File: config.mk
export PLATFORM = ihp-sg13g2
export DESIGN_NAME = msg_stream_sched
export DESIGN_NICKNAME = d
export VERILOG_FILES = /design/src/rtl/msg_stream_sched.sv
export SDC_FILE = /design/constraint.sdc
export NUM_CORES = 1
export LEC_CHECK = 0
export ABC_CLOCK_PERIOD_IN_PS = 1300
export BUFFER_PORTS_ARGS = -buffer_cell sg13g2_buf_2
export CORE_AREA = 20 20 115 118
export DETAILED_ROUTE_END_ITERATION = 12
export DIE_AREA = 0 0 135 138
export PLACE_DENSITY = 0.74
export SYNTH_ARGS = -nofsm -noshare
export SYNTH_HDL_FRONTEND = slang
export SYNTH_SLANG_ARGS = --single-unit
File: constraint.sdc
create_clock -name clk -period 1.3 [get_ports clk]
set_clock_uncertainty 0.05 [all_clocks]
set_input_delay 0 -clock clk [delete_from_list [all_inputs] [get_ports clk]]
set_output_delay 0 -clock clk [all_outputs]
set_load 0.01 [all_outputs]
File: src/rtl/msg_stream_sched.sv
`default_nettype none
// ============================================================================
//  Module   : msg_stream_sched
//  Purpose  : Walks a combinational 8-bit ASCII message ROM and streams its
//             characters over a valid/ready handshake. Three modes: one word
//             picked by index, the whole message once, or the whole message
//             in a loop. A programmable gap is inserted between characters.
//  Ports    : clk, rst_n            - clock, async active-low reset
//             start, stop           - request pulse / abort
//             mode, word_sel,       - control, latched on an accepted start
//             rate_div
//             rom_addr, rom_data    - ROM address out, data in (same cycle)
//             out_char, out_valid,  - character stream
//             out_ready
//             busy, done, err       - status (done/err are one-cycle pulses)
//             word_idx              - index of the word being emitted
//  Revision : 1.0 - initial release
// ============================================================================
module msg_stream_sched #(
   parameter int         MSG_LEN   = 51,
   parameter int         ADDR_W    = 6,
   parameter int         NUM_WORDS = 7,
   parameter logic [7:0] SEP       = 8'h20
) (
   input  logic              clk,
   input  logic              rst_n,
   input  logic              start,
   input  logic              stop,
   input  logic [1:0]        mode,
   input  logic [2:0]        word_sel,
   input  logic [7:0]        rate_div,
   output logic [ADDR_W-1:0] rom_addr,
   input  logic [7:0]        rom_data,
   output logic [7:0]        out_char,
   output logic              out_valid,
   input  logic              out_ready,
   output logic              busy,
   output logic              done,
   output logic              err,
   output logic [2:0]        word_idx
);

   localparam logic [ADDR_W-1:0] c_last_addr = ADDR_W'(MSG_LEN - 1);
   localparam logic [3:0]        c_num_words = 4'(NUM_WORDS);

   typedef enum logic [2:0] {
      S_IDLE = 3'd0,
      S_SEEK = 3'd1,
      S_PACE = 3'd2,
      S_EMIT = 3'd3,
      S_DONE = 3'd4
   } state_t;

   state_t            r_state,  w_nxt_state;
   logic [1:0]        r_mode,   w_nxt_mode;
   logic [2:0]        r_wsel,   w_nxt_wsel;
   logic [7:0]        r_rate,   w_nxt_rate;
   logic [7:0]        r_cnt,    w_nxt_cnt;
   logic [ADDR_W-1:0] w_nxt_addr;
   logic [2:0]        w_nxt_widx;
   logic [7:0]        w_nxt_char;
   logic              w_nxt_valid;
   logic              w_nxt_err;

   logic              w_is_sep;
   logic [2:0]        w_widx_inc;
   logic              w_at_last;

   assign w_is_sep   = (rom_data == SEP);
   assign w_widx_inc = word_idx + 3'd1;
   assign w_at_last  = (rom_addr == c_last_addr);

   assign busy = (r_state == S_SEEK) || (r_state == S_PACE) || (r_state == S_EMIT);
   assign done = (r_state == S_DONE);

   always_ff @(posedge clk or negedge rst_n) begin
      if (!rst_n) begin
         r_state   <= S_IDLE;
         r_mode    <= 2'd0;
         r_wsel    <= 3'd0;
         r_rate    <= 8'd0;
         r_cnt     <= 8'd0;
         rom_addr  <= '0;
         word_idx  <= 3'd0;
         out_char  <= 8'h00;
         out_valid <= 1'b0;
         err       <= 1'b0;
      end else begin
         r_state   <= w_nxt_state;
         r_mode    <= w_nxt_mode;
         r_wsel    <= w_nxt_wsel;
         r_rate    <= w_nxt_rate;
         r_cnt     <= w_nxt_cnt;
         rom_addr  <= w_nxt_addr;
         word_idx  <= w_nxt_widx;
         out_char  <= w_nxt_char;
         out_valid <= w_nxt_valid;
         err       <= w_nxt_err;
      end
   end

   always_comb begin
      w_nxt_state = r_state;
      w_nxt_mode  = r_mode;
      w_nxt_wsel  = r_wsel;
      w_nxt_rate  = r_rate;
      w_nxt_cnt   = r_cnt;
      w_nxt_addr  = rom_addr;
      w_nxt_widx  = word_idx;
      w_nxt_char  = out_char;
      w_nxt_valid = out_valid;
      w_nxt_err   = 1'b0;

      if (stop) begin
         // Abort outranks everything, including a simultaneous start.
         w_nxt_state = S_IDLE;
         w_nxt_valid = 1'b0;
      end else begin
         case (r_state)
            S_IDLE: begin
               if (start) begin
                  w_nxt_mode = mode;
                  w_nxt_wsel = word_sel;
                  w_nxt_rate = rate_div;
                  w_nxt_cnt  = rate_div;
                  w_nxt_addr = '0;
                  w_nxt_widx = 3'd0;
                  if ((mode == 2'd3) || ((mode == 2'd0) && ({1'b0, word_sel} >= c_num_words))) begin
                     w_nxt_err = 1'b1;
                  end else if ((mode == 2'd0) && (word_sel != 3'd0)) begin
                     w_nxt_state = S_SEEK;
                  end else begin
                     w_nxt_state = S_PACE;
                  end
               end
            end

            S_SEEK: begin
               // Count separators until the requested word begins just past one.
               if (w_is_sep && (w_widx_inc == r_wsel)) begin
                  w_nxt_widx  = w_widx_inc;
                  w_nxt_addr  = rom_addr + 1'b1;
                  w_nxt_cnt   = r_rate;
                  w_nxt_state = S_PACE;
               end else if (w_at_last) begin
                  w_nxt_err   = 1'b1;
                  w_nxt_state = S_IDLE;
               end else begin
                  if (w_is_sep) begin
                     w_nxt_widx = w_widx_inc;
                  end
                  w_nxt_addr = rom_addr + 1'b1;
               end
            end

            S_PACE: begin
               if (r_cnt != 8'd0) begin
                  w_nxt_cnt = r_cnt - 8'd1;
               end else if ((r_mode == 2'd0) && w_is_sep) begin
                  // End of the selected word; the separator itself is not sent.
                  w_nxt_state = S_DONE;
               end else begin
                  w_nxt_char  = rom_data;
                  w_nxt_valid = 1'b1;
                  w_nxt_state = S_EMIT;
               end
            end

            S_EMIT: begin
               if (out_valid && out_ready) begin
                  w_nxt_valid = 1'b0;
                  if (w_at_last) begin
                     if (r_mode == 2'd2) begin
                        w_nxt_addr  = '0;
                        w_nxt_widx  = 3'd0;
                        w_nxt_cnt   = r_rate;
                        w_nxt_state = S_PACE;
                     end else begin
                        w_nxt_state = S_DONE;
                     end
                  end else begin
                     w_nxt_addr = rom_addr + 1'b1;
                     if ((out_char == SEP) && (r_mode != 2'd0)) begin
                        w_nxt_widx = w_widx_inc;
                     end
                     w_nxt_cnt   = r_rate;
                     w_nxt_state = S_PACE;
                  end
               end
            end

            S_DONE: begin
               w_nxt_state = S_IDLE;
            end

            default: begin
               w_nxt_state = S_IDLE;
            end
         endcase
      end
   end

endmodule
`default_nettype wire

File: ihp-sg13g2_excerpts/config.mk
# Some lines of ihp-sg13g2/config.mk
# The design's config.mk overrides what is set with ?=.
export DONT_USE_CELLS += \
sg13g2_lgcp_1 \
sg13g2_sighold \
sg13g2_slgcp_1 \
sg13g2_dfrbp_2
export CORE_MARGIN ?= 17.5
export PLACE_DENSITY ?= 0.65
export MIN_ROUTING_LAYER    ?= Metal2
export MAX_ROUTING_LAYER    ?= Metal5
File: ihp-sg13g2_excerpts/tech.lef
# Some lines of ihp-sg13g2/lef/sg13g2_tech.lef
LAYER Metal2
  TYPE ROUTING ;
  DIRECTION VERTICAL ;
  PITCH 0.48 ;
  WIDTH 0.20 ;
END Metal2
LAYER Metal3
  TYPE ROUTING ;
  DIRECTION HORIZONTAL ;
  PITCH 0.42 ;
  WIDTH 0.20 ;
END Metal3
LAYER Metal4
  TYPE ROUTING ;
  DIRECTION VERTICAL ;
  PITCH 0.48 ;
  WIDTH 0.20 ;
END Metal4
LAYER Metal5
  TYPE ROUTING ;
  DIRECTION HORIZONTAL ;
  PITCH 0.42 ;
  WIDTH 0.20 ;
END Metal5
# Some lines of ihp-sg13g2/lef/sg13g2_stdcell.lef
SITE CoreSite
  CLASS CORE ;
  SIZE 0.48 BY 3.78 ;
END CoreSite
File: ihp-sg13g2_excerpts/setRC.tcl
# Some lines of ihp-sg13g2/setRC.tcl
# Resistance in kohm and capacitance in pF, per um of wire. Final timing uses extracted values instead.
set_layer_rc -layer Metal2 -resistance 2.53519E-03 -capacitance 1.69121E-04
set_layer_rc -layer Metal3 -resistance 1.54329E-03 -capacitance 1.82832E-04
set_layer_rc -layer Metal4 -resistance 6.31424E-04 -capacitance 1.66454E-04
set_layer_rc -layer Metal5 -resistance 6.84051E-04 -capacitance 8.57431E-05
set_wire_rc -signal -resistance 2.07259E-03 -capacitance 1.73072E-04
set_wire_rc -clock -resistance 2.48603E-03 -capacitance 1.44812E-04
File: ihp-sg13g2_excerpts/cells.lib
/* Parts of the Liberty data used for synthesis and timing (excerpt, values as in the source). It
   holds, for a selection of cell families, the type with the most total area after synthesis of run
   1. It also covers part of the worst setup path after layout of run 1. Delay tables are given for
   some arcs of that path, cut to the rows and columns near its slews and loads. Further tables are
   examples, with their first few index points only. Everything else is left out. */
/* ihp-sg13g2/lib/sg13g2_stdcell_typ_1p20V_25C.lib */
library (sg13g2_stdcell_typ_1p20V_25C) {
  delay_model : table_lookup;
  capacitive_load_unit (1,pf);
  leakage_power_unit : "1pW";
  time_unit : "1ns";
  voltage_unit : "1V";
  input_threshold_pct_fall : 50;
  input_threshold_pct_rise : 50;
  nom_temperature : 25;
  nom_voltage : 1.2;
  output_threshold_pct_fall : 50;
  output_threshold_pct_rise : 50;
  slew_lower_threshold_pct_fall : 20;
  slew_lower_threshold_pct_rise : 20;
  slew_upper_threshold_pct_fall : 80;
  slew_upper_threshold_pct_rise : 80;
  operating_conditions (sg13g2_stdcell_typ_1p20V_25C) {
    process : 1;
    temperature : 25;
    voltage : 1.2;
  }
  power_lut_template (POWER_7x7ds1) {
    variable_1 : input_transition_time;
    variable_2 : total_output_net_capacitance;
  }
  lu_table_template (TIMING_DELAY_7x7ds1) {
    variable_1 : input_net_transition;
    variable_2 : total_output_net_capacitance;
  }
  power_lut_template (passive_POWER_7x1ds1) {
    variable_1 : input_transition_time;
  }
  cell (sg13g2_buf_1) {
    area : 7.2576;
    pin (X) {
      direction : "output";
      function : "A";
      timing () {
        related_pin : "A";
        timing_sense : positive_unate;
        timing_type : combinational;
        cell_fall (TIMING_DELAY_7x7ds1) {
          index_1 ("0.0186, 0.0966");
          index_2 ("0.001, 0.0234, 0.039");
          values ( \
            "0.0526983, 0.107891, 0.142774", \
            "0.0854813, 0.142136, 0.177085" \
          );
        }
      }
    }
    pin (A) {
      direction : "input";
      capacitance : 0.00226339;
    }
  }
  cell (sg13g2_dfrbpq_1) {
    area : 48.9888;
    cell_leakage_power : 510.516;
    pin (Q) {
      direction : "output";
      function : "IQ";
    }
    pin (CLK) {
      direction : "input";
      capacitance : 0.00276968;
      internal_power () {
        rise_power (passive_POWER_7x1ds1) {
          index_1 ("0.0186, 0.0966, 0.174");
          values ( \
            "0.0110468, 0.0106605, 0.0106869" \
          );
        }
      }
    }
    pin (D) {
      direction : "input";
      capacitance : 0.00141962;
    }
    pin (RESET_B) {
      direction : "input";
      capacitance : 0.00508666;
    }
    ff (IQ,IQN) {
      clear : "RESET_B'";
      clocked_on : "CLK";
      next_state : "D";
    }
  }
  cell (sg13g2_dfrbpq_2) {
    area : 50.8032;
    pin (Q) {
      direction : "output";
      function : "IQ";
      timing () {
        related_pin : "CLK";
        timing_sense : non_unate;
        timing_type : rising_edge;
        cell_rise (TIMING_DELAY_7x7ds1) {
          index_1 ("0.0186, 0.0966, 0.174");
          index_2 ("0.001, 0.0468");
          values ( \
            "0.167479, 0.239245", \
            "0.205028, 0.276785", \
            "0.230715, 0.302456" \
          );
        }
      }
    }
    pin (CLK) {
      direction : "input";
      capacitance : 0.00277906;
    }
    pin (D) {
      direction : "input";
      capacitance : 0.00142328;
    }
    pin (RESET_B) {
      direction : "input";
      capacitance : 0.00513072;
    }
    ff (IQ,IQN) {
      clear : "RESET_B'";
      clocked_on : "CLK";
      next_state : "D";
    }
  }
  cell (sg13g2_mux2_1) {
    area : 18.144;
    cell_leakage_power : 246.339;
    pin (X) {
      direction : "output";
      function : "(!S*A0)+(S*A1)";
      internal_power () {
        related_pin : "S";
        rise_power (POWER_7x7ds1) {
          index_1 ("0.0186, 0.0966, 0.174");
          index_2 ("0.001, 0.0234, 0.039");
          values ( \
            "0.00907677, 0.00945737, 0.00948487", \
            "0.00898543, 0.00934673, 0.00940513", \
            "0.00895423, 0.00924473, 0.00930633" \
          );
        }
      }
    }
    pin (A0) {
      direction : "input";
      capacitance : 0.00278055;
    }
    pin (A1) {
      direction : "input";
      capacitance : 0.00288461;
    }
    pin (S) {
      direction : "input";
      capacitance : 0.00505031;
    }
  }
  cell (sg13g2_nand4_1) {
    area : 10.8864;
    pin (Y) {
      direction : "output";
      function : "!(A*B*C*D)";
      timing () {
        related_pin : "C";
        timing_sense : negative_unate;
        timing_type : combinational;
        cell_fall (TIMING_DELAY_7x7ds1) {
          index_1 ("0.0186, 0.0966, 0.174");
          index_2 ("0.001, 0.0234");
          values ( \
            "0.0791897, 0.257114", \
            "0.10484, 0.287102", \
            "0.122763, 0.31317" \
          );
        }
      }
    }
    pin (A) {
      direction : "input";
      capacitance : 0.00287103;
    }
    pin (B) {
      direction : "input";
      capacitance : 0.00301034;
    }
    pin (C) {
      direction : "input";
      capacitance : 0.00302907;
    }
    pin (D) {
      direction : "input";
      capacitance : 0.00299934;
    }
  }
  cell (sg13g2_nor2_1) {
    area : 7.2576;
    cell_leakage_power : 82.9235;
    pin (Y) {
      direction : "output";
      function : "!(A+B)";
    }
    pin (A) {
      direction : "input";
      capacitance : 0.00304068;
    }
    pin (B) {
      direction : "input";
      capacitance : 0.00291906;
    }
  }
  cell (sg13g2_o21ai_1) {
    area : 9.072;
    cell_leakage_power : 126.64;
    pin (Y) {
      direction : "output";
      function : "!((A1+A2)*B1)";
      timing () {
        related_pin : "A1";
        timing_sense : negative_unate;
        timing_type : combinational;
        cell_rise (TIMING_DELAY_7x7ds1) {
          index_1 ("0.0186, 0.0966");
          index_2 ("0.001, 0.0234");
          values ( \
            "0.0668415, 0.223627", \
            "0.0953483, 0.256032" \
          );
        }
      }
    }
    pin (A1) {
      direction : "input";
      capacitance : 0.00337155;
    }
    pin (A2) {
      direction : "input";
      capacitance : 0.0033406;
    }
    pin (B1) {
      direction : "input";
      capacitance : 0.00320963;
    }
  }
  cell (sg13g2_xnor2_1) {
    area : 14.5152;
    pin (Y) {
      direction : "output";
      function : "!(A^B)";
      timing () {
        related_pin : "B";
        timing_sense : non_unate;
        timing_type : combinational;
        cell_rise (TIMING_DELAY_7x7ds1) {
          index_1 ("0.0186, 0.0966, 0.174");
          index_2 ("0.001, 0.0234");
          values ( \
            "0.04714, 0.18021", \
            "0.0754391, 0.216223", \
            "0.0931871, 0.250497" \
          );
        }
      }
    }
    pin (A) {
      direction : "input";
      capacitance : 0.00562179;
    }
    pin (B) {
      direction : "input";
      capacitance : 0.00508831;
    }
  }
}
# == Cells and area after synthesis of run 1, for the excerpt's cell types ==
# synth_cells_by_type
cell,n,total_area_um2
dfrbpq_1,43,2106.5
mux2_1,26,471.7
o21ai_1,29,263.1
nor2_1,24,174.2
nand4_1,8,87.1
buf_1,5,36.3
xnor2_1,2,29.0
other types (24),137,1309.8
total,274,4477.7

# == Worst setup path after layout of run 1, arc by arc ==
# With extracted wires. A load is pins plus wire; the timer also models wire resistance, so a delay can differ from the table's value at that load.
# layout_launch
path_kind,register to register
launch_clock_arrival_ns,0.2321
# layout_arcs
cell,arc,edges,input_wire_delay_ns,input_transition_ns,output_load_pF,cell_delay_ns
dfrbpq_2,CLK to Q,rise to rise,0.0000,0.0523,0.0122,0.2012
xnor2_1,B to Y,rise to rise,0.0003,0.0386,0.0114,0.1173
nand4_1,C to Y,rise to fall,0.0001,0.1211,0.0064,0.1551
and4_1,C to X,fall to fall,0.0000,0.1096,0.0054,0.1279
or4_1,D to X,fall to fall,0.0001,0.0311,0.0076,0.1705
or2_1,B to X,fall to fall,0.0001,0.0549,0.0111,0.1303
buf_1,A to X,fall to fall,0.0001,0.0507,0.0178,0.1079
o21ai_1,A1 to Y,fall to rise,0.0003,0.0637,0.0021,0.0912
# layout_capture
arrival_time_ns,1.3344
required_ns,1.3477
path_slack_ns,0.0133

==> impl_metrics.env, run 1 <==
export IMPL_placed_area_um2=5250
export IMPL_htree_num_levels=3
export IMPL_powerDensity_nw_per_um2=876
export IMPL_reg2reg_slack_ns=0.01
export IMPL_grt_busiest_layer="Metal2"
export IMPL_cts_tree="done"
export IMPL_yosysMostFrequentCell="dfrbpq_1"
export IMPL_worst_path_buf_inv=1
export IMPL_rows=25
export IMPL_p_comb_frac=0.355
export IMPL_holdPathEnd="err"
export IMPL_swShare=0.290
export IMPL_finalInstanceArea_um2=5960
export IMPL_coreArea_um2=8940
export IMPL_detail_route_antenna_nets=0
export IMPL_cp_data_arrival_time_ns=1.33
export IMPL_grt_antenna_before_repair=0
export IMPL_synth_cell_types=31
export IMPL_yosys_register_bits=43
export IMPL_netlist_area_um2=4480
export IMPL_gp_congestion=0.514
export IMPL_netlist_area_leader_share=0.470
export IMPL_numCtsBuffers=9
export IMPL_preCtsSetupSlack_ns=0.00500
export IMPL_r2r_start="word_idx[2]"
export IMPL_period_share=0.990
export IMPL_grt_pass1_wl_mm=15.1
export IMPL_critPathKind="reg -> reg"
export IMPL_vias=2509
export IMPL_die_area_um2=18600
export IMPL_gr_total_overflow=0
export IMPL_via_per_inst=6.03
export IMPL_fin_crit_ns=1.29
export IMPL_drt_initial_drc_count=103
export IMPL_chipWidth_um=135
export IMPL_ir_drop_uv=7870
export IMPL_ys_seq_area_frac=0.470
export IMPL_metal4_usage=0.000493
export IMPL_layout_drive_gt1_share=0.238
export IMPL_max_stage_delay_ns=0.20
export IMPL_hold_path_depth=3
export IMPL_avgSynthCellArea_um2=16.3
export IMPL_grt_pass1_vias=2478
export IMPL_nNetsFinal=437
export IMPL_clock_power_share=0.115
export IMPL_syn_num_nets=300
export IMPL_io_pins=47
export IMPL_timing_final_ws_setup_ns=0.0133
export IMPL_maxCapViolCount=0
export IMPL_syn_inst=274
export IMPL_final_cells=416
export IMPL_cts_sinks=43
export IMPL_cp_slowest_cell="dfrbpq_2"
export IMPL_slew_violations=0
export IMPL_hold_ws_ns=0.0320
export IMPL_n_antenna_cell=0
export IMPL_dp_hpwl_mm=7.53
export IMPL_numPortBuffers=46
export IMPL_clk_path_buf_depth=2
export IMPL_clk_latency_ns=0.23
export IMPL_path_cells="xnor2_1, nand4_1, and4_1, or4_1, or2_1, buf_1, o21ai_1"
export IMPL_wl_per_cell_um=23.6
export IMPL_synth_top_area_cell="dfrbpq_1"
export IMPL_drc=0
export IMPL_p_seq_frac=0.530
export IMPL_yosys_top_cells_count="dfrbpq_1, o21ai_1, mux2_1, nor2_1, nand2_1"
export IMPL_area_growth_pct=33.0
export IMPL_hp_start="stop"
export IMPL_wl_mm=9.81
export IMPL_cp_top_family="simple AND/OR/NAND/NOR gates"
export IMPL_critPathRequiredTime_ns=1.35
export IMPL_clock_fmax_mhz=777
export IMPL_cp_max_fo=3
export IMPL_grtUsageTotal=0.0725
export IMPL_crit_start="word_idx[2]"
export IMPL_dp_cells=364
export IMPL_grt_start_max_net_pins=9
export IMPL_yosys_top_cells_area="dfrbpq_1, mux2_1, o21ai_1"
export IMPL_rsz0062_at_grt="yes"
export IMPL_crit_path_start_kind="register"
export IMPL_use_metal3=0.106
export IMPL_reg2regPathDepth=7
export IMPL_timing_rr_end="r_cnt[2]"
export IMPL_synth_warning_count=1
export IMPL_worst_slew_pin_slew_ns=0.250
export IMPL_clk_pin_slew_ns=0.05
export IMPL_grt_use_metal2=0.193
export IMPL_setup_viol=0
export IMPL_taps=0
export IMPL_n_fill_cell=444
export IMPL_leakagePower_nw=226
export IMPL_fin_setup_tns_ns=0
export IMPL_initial_utilization=0.501
export IMPL_worstSetupEndpointType="register"
export IMPL_die_h_um=138
export IMPL_finish_utilization=0.667
export IMPL_slew_headroom=0.900
export IMPL_hold_violations=0
export IMPL_power_internal_mw=3.70
export IMPL_cts_root_buffer="buf_4"
export IMPL_hold_path_class="in -> reg"
export IMPL_drtPass1Iterations=4
export IMPL_outcome="finished clean"
export IMPL_switching_power_mw=1.52
export IMPL_fin_total_pwr_mw=5.22
export IMPL_drv_fanout=0
export IMPL_synth_ff_type="dfrbpq_1"
[placed cells by master, fill, tap and decap left out, types with 2 or more instances in the layout]
| cell | instances |
|---|---|
| a21o_1 | 7 |
| a21oi_1 | 14 |
| a21oi_2 | 2 |
| a221oi_1 | 6 |
| a22oi_1 | 6 |
| and3_1 | 3 |
| buf_1 | 53 |
| buf_2 | 61 |
| buf_4 | 10 |
| dfrbpq_1 | 33 |
| dfrbpq_2 | 10 |
| dlygate4sd3_1 | 22 |
| inv_1 | 22 |
| mux2_1 | 26 |
| nand2_1 | 18 |
| nand2_2 | 2 |
| nand2b_1 | 3 |
| nand2b_2 | 2 |
| nand3_1 | 16 |
| nand4_1 | 8 |
| nor2_1 | 22 |
| nor2_2 | 2 |
| nor2b_1 | 6 |
| nor2b_2 | 4 |
| nor3_1 | 5 |
| nor4_1 | 3 |
| nor4_2 | 2 |
| o21ai_1 | 29 |
| or2_1 | 5 |
| or4_1 | 4 |
| xnor2_1 | 2 |
[state kept, by name, indices dropped and copies added, names as in the netlist]
signal     count
out_char       8
r_cnt          8
r_rate         8
rom_addr       6
r_state        3
r_wsel         3
word_idx       3
r_mode         2
err            1
out_valid      1
[worst register-to-register path: stages (launching register included)]
cell and delay [ns]:
dfrbpq_2 0.20, xnor2_1 0.12, nand4_1 0.16, and4_1 0.13, or4_1 0.17, or2_1 0.13, buf_1 0.11, o21ai_1 0.09
[layout make-up]
class                           instances  area (um2)  share of cell area
Timing Repair Buffer                  136        1320               0.222
Clock inverter                          5        27.2             0.00457
Inverter                               17        92.5              0.0155
Sequential cell                        43        2120               0.357
Clock buffer                           11         145              0.0244
Multi-Input combinational cell        204        2250               0.377
[layer usage]
layer   wire length (um)  share of wire
Metal4               433          0.044
Metal2              5370           0.55
Metal5                 0              0
Metal3              4010           0.41
[power groups by stage]
| stage | Clock (mW) | Sequential, mW | Combinational, mW |
|---|---|---|---|
| 5_1_grt | 0.669 | 2.81 | 2.03 |
| 3_3_place_gp | 0 | 2.75 | 1.67 |
| 3_5_place_dp | 0 | 2.77 | 1.68 |
| 2_1_floorplan | 0 | 2.74 | 1.08 |
| 4_1_cts | 0.618 | 2.75 | 1.76 |
| 6_report | 0.602 | 2.77 | 1.85 |
[how the worst max path moves through the flow]
stage / endpoint / slack, ns / cells after the start
floorplan: r_cnt[0] / 0.006 / 8
global placement: r_state[0] / 0.02 / 6
detailed placement: r_state[0] / 0.005 / 6
CTS: r_cnt[3] / 0.001 / 7
global route: r_cnt[6] / -0.06 / 7
finish: r_cnt[2] / 0.01 / 7
[kinds of logic after synthesis]
group	Yosys count	share of synthesized area
xor+xnor	2	0.00648
flops	43	0.470
buf+inv	27	0.0413
mux	26	0.105
compound gates	64	0.145
simple gates	112	0.231
[what timing repair did]
action,CTS,global route
resized for setup,0,21
pin swaps,4,19
setup buffers,4,10
setup endpoints to repair,4,39
hold buffers,22,0
hold endpoints to repair,32,0
No activity file was read; power rests on OpenSTA's default activity.
==> inputs of run 2 (changes only) <==
- GPL_TIMING_DRIVEN: default -> 0
==> run 2 against run 1 <==
Net effect: the flow now finishes with violations (setup timing); hold slack gained 0.087 ns; maximum frequency shrank 9.7%; critical path depth grew 2; sequential share of layout area shrank 1.5 points; final area grew 4.5%; die area is the same; non-clock buffer count grew 5; cell count grew 1.2%; setup slack lost 0.14 ns; largest power group unchanged; highest routed layer is now Metal5.
==> impl_metrics.env, run 2 (synthesis results as in run 1) <==
export IMPL_dp_hpwl_mm=7.53
export IMPL_fin_crit_ns=1.42
export IMPL_area_growth_pct=39.0
export IMPL_timing_final_ws_setup_ns=-0.125
export IMPL_numCtsBuffers=9
export IMPL_wl_per_cell_um=26.5
export IMPL_fin_setup_tns_ns=-1.10
export IMPL_critPathKind="reg -> reg"
export IMPL_grt_pass1_vias=2567
export IMPL_max_stage_delay_ns=0.23
export IMPL_cts_sinks=43
export IMPL_numPortBuffers=46
export IMPL_violations="setup timing"
export IMPL_hold_violations=0
export IMPL_cpMostUsedCell="o21ai_1"
export IMPL_clk_path_buf_depth=2
export IMPL_rsz0062_at_grt="yes"
export IMPL_grt_antenna_before_repair=0
export IMPL_hold_ws_ns=0.119
export IMPL_drt_initial_drc_count=151
export IMPL_chipWidth_um=135
export IMPL_clk_latency_ns=0.24
export IMPL_worst_slew_pin_slew_ns=0.249
export IMPL_cts_tree="done"
export IMPL_cp_data_arrival_time_ns=1.47
export IMPL_wl_mm=11.2
export IMPL_drv_fanout=0
export IMPL_clock_fmax_mhz=702
export IMPL_powerDensity_nw_per_um2=910
export IMPL_setup_viol=20
export IMPL_critPathRequiredTime_ns=1.35
export IMPL_outcome="finished with violations"
export IMPL_layout_drive_gt1_share=0.283
export IMPL_gp_congestion=0.505
export IMPL_cp_slowest_cell="or4_1"
export IMPL_grt_pass1_wl_mm=16.7
export IMPL_mostFrequentLayoutCells="buf_2, buf_1, dfrbpq_1"
export IMPL_gr_total_overflow=0
export IMPL_mostFrequentLayoutCell="buf_2"
export IMPL_htree_num_levels=3
export IMPL_die_h_um=138
export IMPL_grt_start_max_net_pins=9
export IMPL_hold_path_class="in -> reg"
export IMPL_drtPass1Iterations=4
export IMPL_worstSetupEndpointType="register"
export IMPL_cts_root_buffer="buf_4"
export IMPL_detail_route_antenna_nets=0
export IMPL_fin_total_pwr_mw=5.67
export IMPL_final_cells=421
export IMPL_grtUsageTotal=0.0813
export IMPL_maxCapViolCount=0
export IMPL_leakagePower_nw=217
export IMPL_slew_headroom=0.901
export IMPL_top_regs="out_char: 8 flops, r_cnt: 8 flops, r_rate: 8 flops"
export IMPL_cp_top_family="simple AND/OR/NAND/NOR gates"
export IMPL_worst_path_buf_inv=3
export IMPL_die_area_um2=18600
export IMPL_preCtsSetupSlack_ns=-0.486
export IMPL_clk_pin_slew_ns=0.05
export IMPL_crit_path_start_kind="register"
export IMPL_ir_drop_uv=8460
export IMPL_dp_cells=333
export IMPL_drc=0
export IMPL_period_share=1.10
export IMPL_rows=25
export IMPL_via_per_inst=6.22
export IMPL_n_fill_cell=409
export IMPL_cp_max_fo=8
export IMPL_slew_violations=0
export IMPL_vias=2620
export IMPL_n_antenna_cell=0
export IMPL_initial_utilization=0.501
export IMPL_io_pins=47
export IMPL_nNetsFinal=442
export IMPL_coreArea_um2=8940
export IMPL_path_cells="buf_1, buf_2, nand2_1, a21o_1, o21ai_1, or4_1, or2_1, buf_8, o21ai_1"
export IMPL_taps=0
==> run 2: changes by cell type in the layout (fill, tap and decap cells not counted), moves of 3 or more <==
cell / previous run / this run
nor2_1: 22 / 17
nor3_1: 5 / 2
nor2_2: 2 / 7
nor3_2: 1 / 4
buf_1: 53 / 49
buf_4: 10 / 13
buf_8: 1 / 5
==> run 2: repair_timing <==
action / in CTS / in global routing
endpoints found under the hold margin: 31 / 0
gates resized for setup: 37 / 28
gates cloned: 0 / 0
pin swaps: 20 / 30
setup buffers: 37 / 16
setup endpoints to repair: 37 / 38
hold buffers: 23 / 0
==> run 2: path summary, 6_finish.rpt <==
path	end	slack [ns]	cells after the start	startpoint
setup reg to reg	r_cnt[6]	-0.12	9	r_state[1]
max in group asynchronous	r_cnt[0]	0.26	5	rst_n
hold / removal	out_valid	0.12	6	rom_data[2]
setup / recovery	r_cnt[6]	-0.12	9	r_state[1]
min in group asynchronous	word_idx[1]	0.35	3	rst_n
hold reg to reg	r_cnt[4]	0.25	2	r_cnt[4]
==> run 2: power by group <==
part | total, mW | switching, mW | internal [mW]
sequential | 2.78 | 0.280 | 2.50
combinational | 2.29 | 1.10 | 1.19
clock | 0.592 | 0.309 | 0.283
total | 5.67 | 1.69 | 3.97
==> run 2: worst register-to-register path, stage delays in order, from the launching register on <==
cell and delay (ns):
dfrbpq_2 0.21, buf_1 0.10, buf_2 0.11, nand2_1 0.07, a21o_1 0.08, o21ai_1 0.07, or4_1 0.23, or2_1 0.14
buf_8 0.10, o21ai_1 0.12
==> run 2: cell type report <==
type	instances	area, um2	area share
plain buffers	8	112	0.0181
flip-flops and latches	43	2120	0.341
clock buffers	11	145	0.0233
multi-input cells	204	2300	0.370
repair buffers	133	1420	0.227
inverters	17	96.2	0.0154
clock inverters	5	27.2	0.00437
==> run 2: stage by stage <==
| stage | area, um2 | utilization |
|---|---|---|
| floorplan | 4500 | - |
| global placement | 4910 | 0.550 |
| detailed placement | 5010 | 0.560 |
| CTS | 6010 | 0.673 |
| global route | 6230 | 0.697 |
| finish | 6230 | 0.697 |
==> run 2: layer usage <==
metal / vias up / track usage / wire length [um]
Metal1: 1312 / - / -
Metal2: 1131 / 0.217 / 5760
Metal3: 173 / 0.111 / 4200
Metal4: 4 / 0.00913 / 1190
Metal5: - / 0 / 12
==> inputs of run 3 (changes only) <==
- PLACE_DENSITY: 0.74 -> default
- PLACE_DENSITY_LB_ADDON: default -> 0.08
==> run 3 against run 2 <==
Net effect: the run still ends with setup timing unresolved; utilization decreased by 0.81 points; global-route usage decreased by 0.51 points; clock-buffer cell count unchanged; routed wire length decreased by 5.1%; critical path type unchanged; critical endpoint is now r_cnt[0].
==> impl_metrics.env, run 3 (synthesis results as in run 1) <==
export IMPL_outcome="finished with violations"
export IMPL_violations="setup timing"
export IMPL_top_regs="out_char: 8 flops, r_cnt: 8 flops, r_rate: 8 flops"
export IMPL_drv_fanout=0
export IMPL_rsz0062_at_grt="yes"
export IMPL_area_growth_pct=37.4
export IMPL_grt_pass1_vias=2506
export IMPL_via_per_inst=6.16
export IMPL_vias=2580
export IMPL_n_antenna_cell=0
export IMPL_clk_path_buf_depth=2
export IMPL_dp_hpwl_mm=7.19
export IMPL_detail_route_antenna_nets=0
export IMPL_swShare=0.295
export IMPL_hold_violations=0
export IMPL_wl_metal2_mm=5.66
export IMPL_cts_sinks=43
export IMPL_chipWidth_um=135
export IMPL_wl_mm=10.6
export IMPL_drtPass1Iterations=4
export IMPL_p_seq_frac=0.503
export IMPL_worst_slew_pin_slew_ns=0.248
export IMPL_clk_pin_slew_ns=0.05
export IMPL_hold_path_class="in -> reg"
export IMPL_io_pins=47
export IMPL_mostFrequentLayoutCells="buf_2, buf_1, dfrbpq_1"
export IMPL_worstSetupEndpointType="register"
export IMPL_p_comb_frac=0.385
export IMPL_r2r_start="word_idx[0]"
export IMPL_nNetsFinal=440
export IMPL_route_metal4_wl_um=580
export IMPL_switching_power_mw=1.62
export IMPL_cp_data_arrival_time_ns=1.42
export IMPL_die_h_um=138
export IMPL_leakagePower_nw=215
export IMPL_taps=0
export IMPL_setup_viol=14
export IMPL_crit_start="word_idx[0]"
export IMPL_grt_antenna_before_repair=0
export IMPL_cp_max_fo=8
export IMPL_powerDensity_nw_per_um2=893
export IMPL_clock_fmax_mhz=737
export IMPL_maxCapViolCount=0
export IMPL_coreArea_um2=8940
export IMPL_critPathKind="reg -> reg"
export IMPL_cts_tree="done"
export IMPL_crit_path_start_kind="register"
export IMPL_power_internal_mw=3.88
export IMPL_grt_start_max_net_pins=9
export IMPL_grtUsageTotal=0.0762
export IMPL_fin_crit_ns=1.36
export IMPL_rows=25
export IMPL_fin_total_pwr_mw=5.49
export IMPL_period_share=1.04
export IMPL_drc=0
export IMPL_fin_setup_tns_ns=-0.413
export IMPL_numCtsBuffers=9
export IMPL_critPathRequiredTime_ns=1.37
export IMPL_cts_root_buffer="buf_4"
export IMPL_hp_start="stop"
export IMPL_slew_headroom=0.901
export IMPL_wl_per_cell_um=25.3
export IMPL_placed_area_um2=5010
export IMPL_ir_drop_uv=8890
export IMPL_clock_power_share=0.111
export IMPL_clk_latency_ns=0.23
export IMPL_layout_drive_gt1_share=0.277
export IMPL_slew_violations=0
export IMPL_grt_pass1_wl_mm=15.9
export IMPL_mostFrequentLayoutCell="buf_2"
export IMPL_die_area_um2=18600
export IMPL_gr_total_overflow=0
export IMPL_preCtsSetupSlack_ns=-0.393
export IMPL_numPortBuffers=46
export IMPL_finalInstanceArea_um2=6150
export IMPL_route_metal3_wl_mm=4.34
export IMPL_htree_num_levels=3
export IMPL_timing_final_ws_setup_ns=-0.0570
export IMPL_gp_congestion=0.490
export IMPL_initial_utilization=0.501
export IMPL_drt_initial_drc_count=157
run 3: changes by cell type in the layout (fill, tap and decap cells not counted), moves of 2 or more:
cell | previous run | this run
dfrbpq_1 | 33 | 30
buf_1 | 49 | 55
buf_4 | 13 | 11
buf_2 | 60 | 56
dfrbpq_2 | 10 | 13
run 3: stage by stage:
step                hold WS, ns   util  instances
floorplan                0.0470      -        274
global placement          0.151  0.550        320
detailed placement        0.151  0.560        333
CTS                     0.00502  0.659        393
global route             0.0309  0.689        419
finish                   0.0368  0.689        419
run 3: cell type report:
type	instances	area (um2)
clock buffers	11	145
plain buffers	9	127
inverters	17	102
clock inverters	5	27.2
repair buffers	130	1320
multi-input cells	204	2300
flip-flops and latches	43	2130
fillers	456	2780
run 3: final timing paths:
| check | depth (start not counted) | to | slack (ns) |
|---|---|---|---|
| min reg2reg | 2 | r_cnt[7] | 0.27 |
| min in group asynchronous | 2 | r_cnt[4] | 0.11 |
| max in group asynchronous | 4 | out_char[3] | 0.61 |
| max reg2reg | 7 | r_cnt[0] | -0.06 |
| max | 7 | r_cnt[0] | -0.06 |
| min | 4 | r_state[2] | 0.04 |
run 3: worst max-delay path, stage by stage, from the launching register on:
cell and delay [ns]:
dfrbpq_2 0.22, nor2b_2 0.12, nand4_1 0.15, and4_1 0.13
or4_1 0.23, or2_1 0.13, buf_8 0.09, mux2_1 0.12
run 3: power by group through the flow:
stage / Clock (mW) / Sequential (mW) / Combinational [mW]
final: 0.611 / 2.77 / 2.12
after global routing: 0.683 / 2.80 / 2.31
after CTS: 0.627 / 2.76 / 1.94
after detailed placement: 0 / 2.78 / 1.58
after global placement: 0 / 2.77 / 1.53
after floorplan: 0 / 2.74 / 1.08
run 3: metal layers:
layer,GRT usage,part of all wire,vias to the layer above
Metal1,-,-,1303
Metal2,0.198,0.54,1179
Metal3,0.115,0.41,98
Metal4,0,0.055,0
Metal5,0,0,-
run 3: repair_timing:
action,CTS,global route
gates resized for setup,34,27
hold buffers,21,1
hold endpoints to repair,28,1
setup buffers,23,29
setup endpoints to repair,37,32
pin swaps,21,29
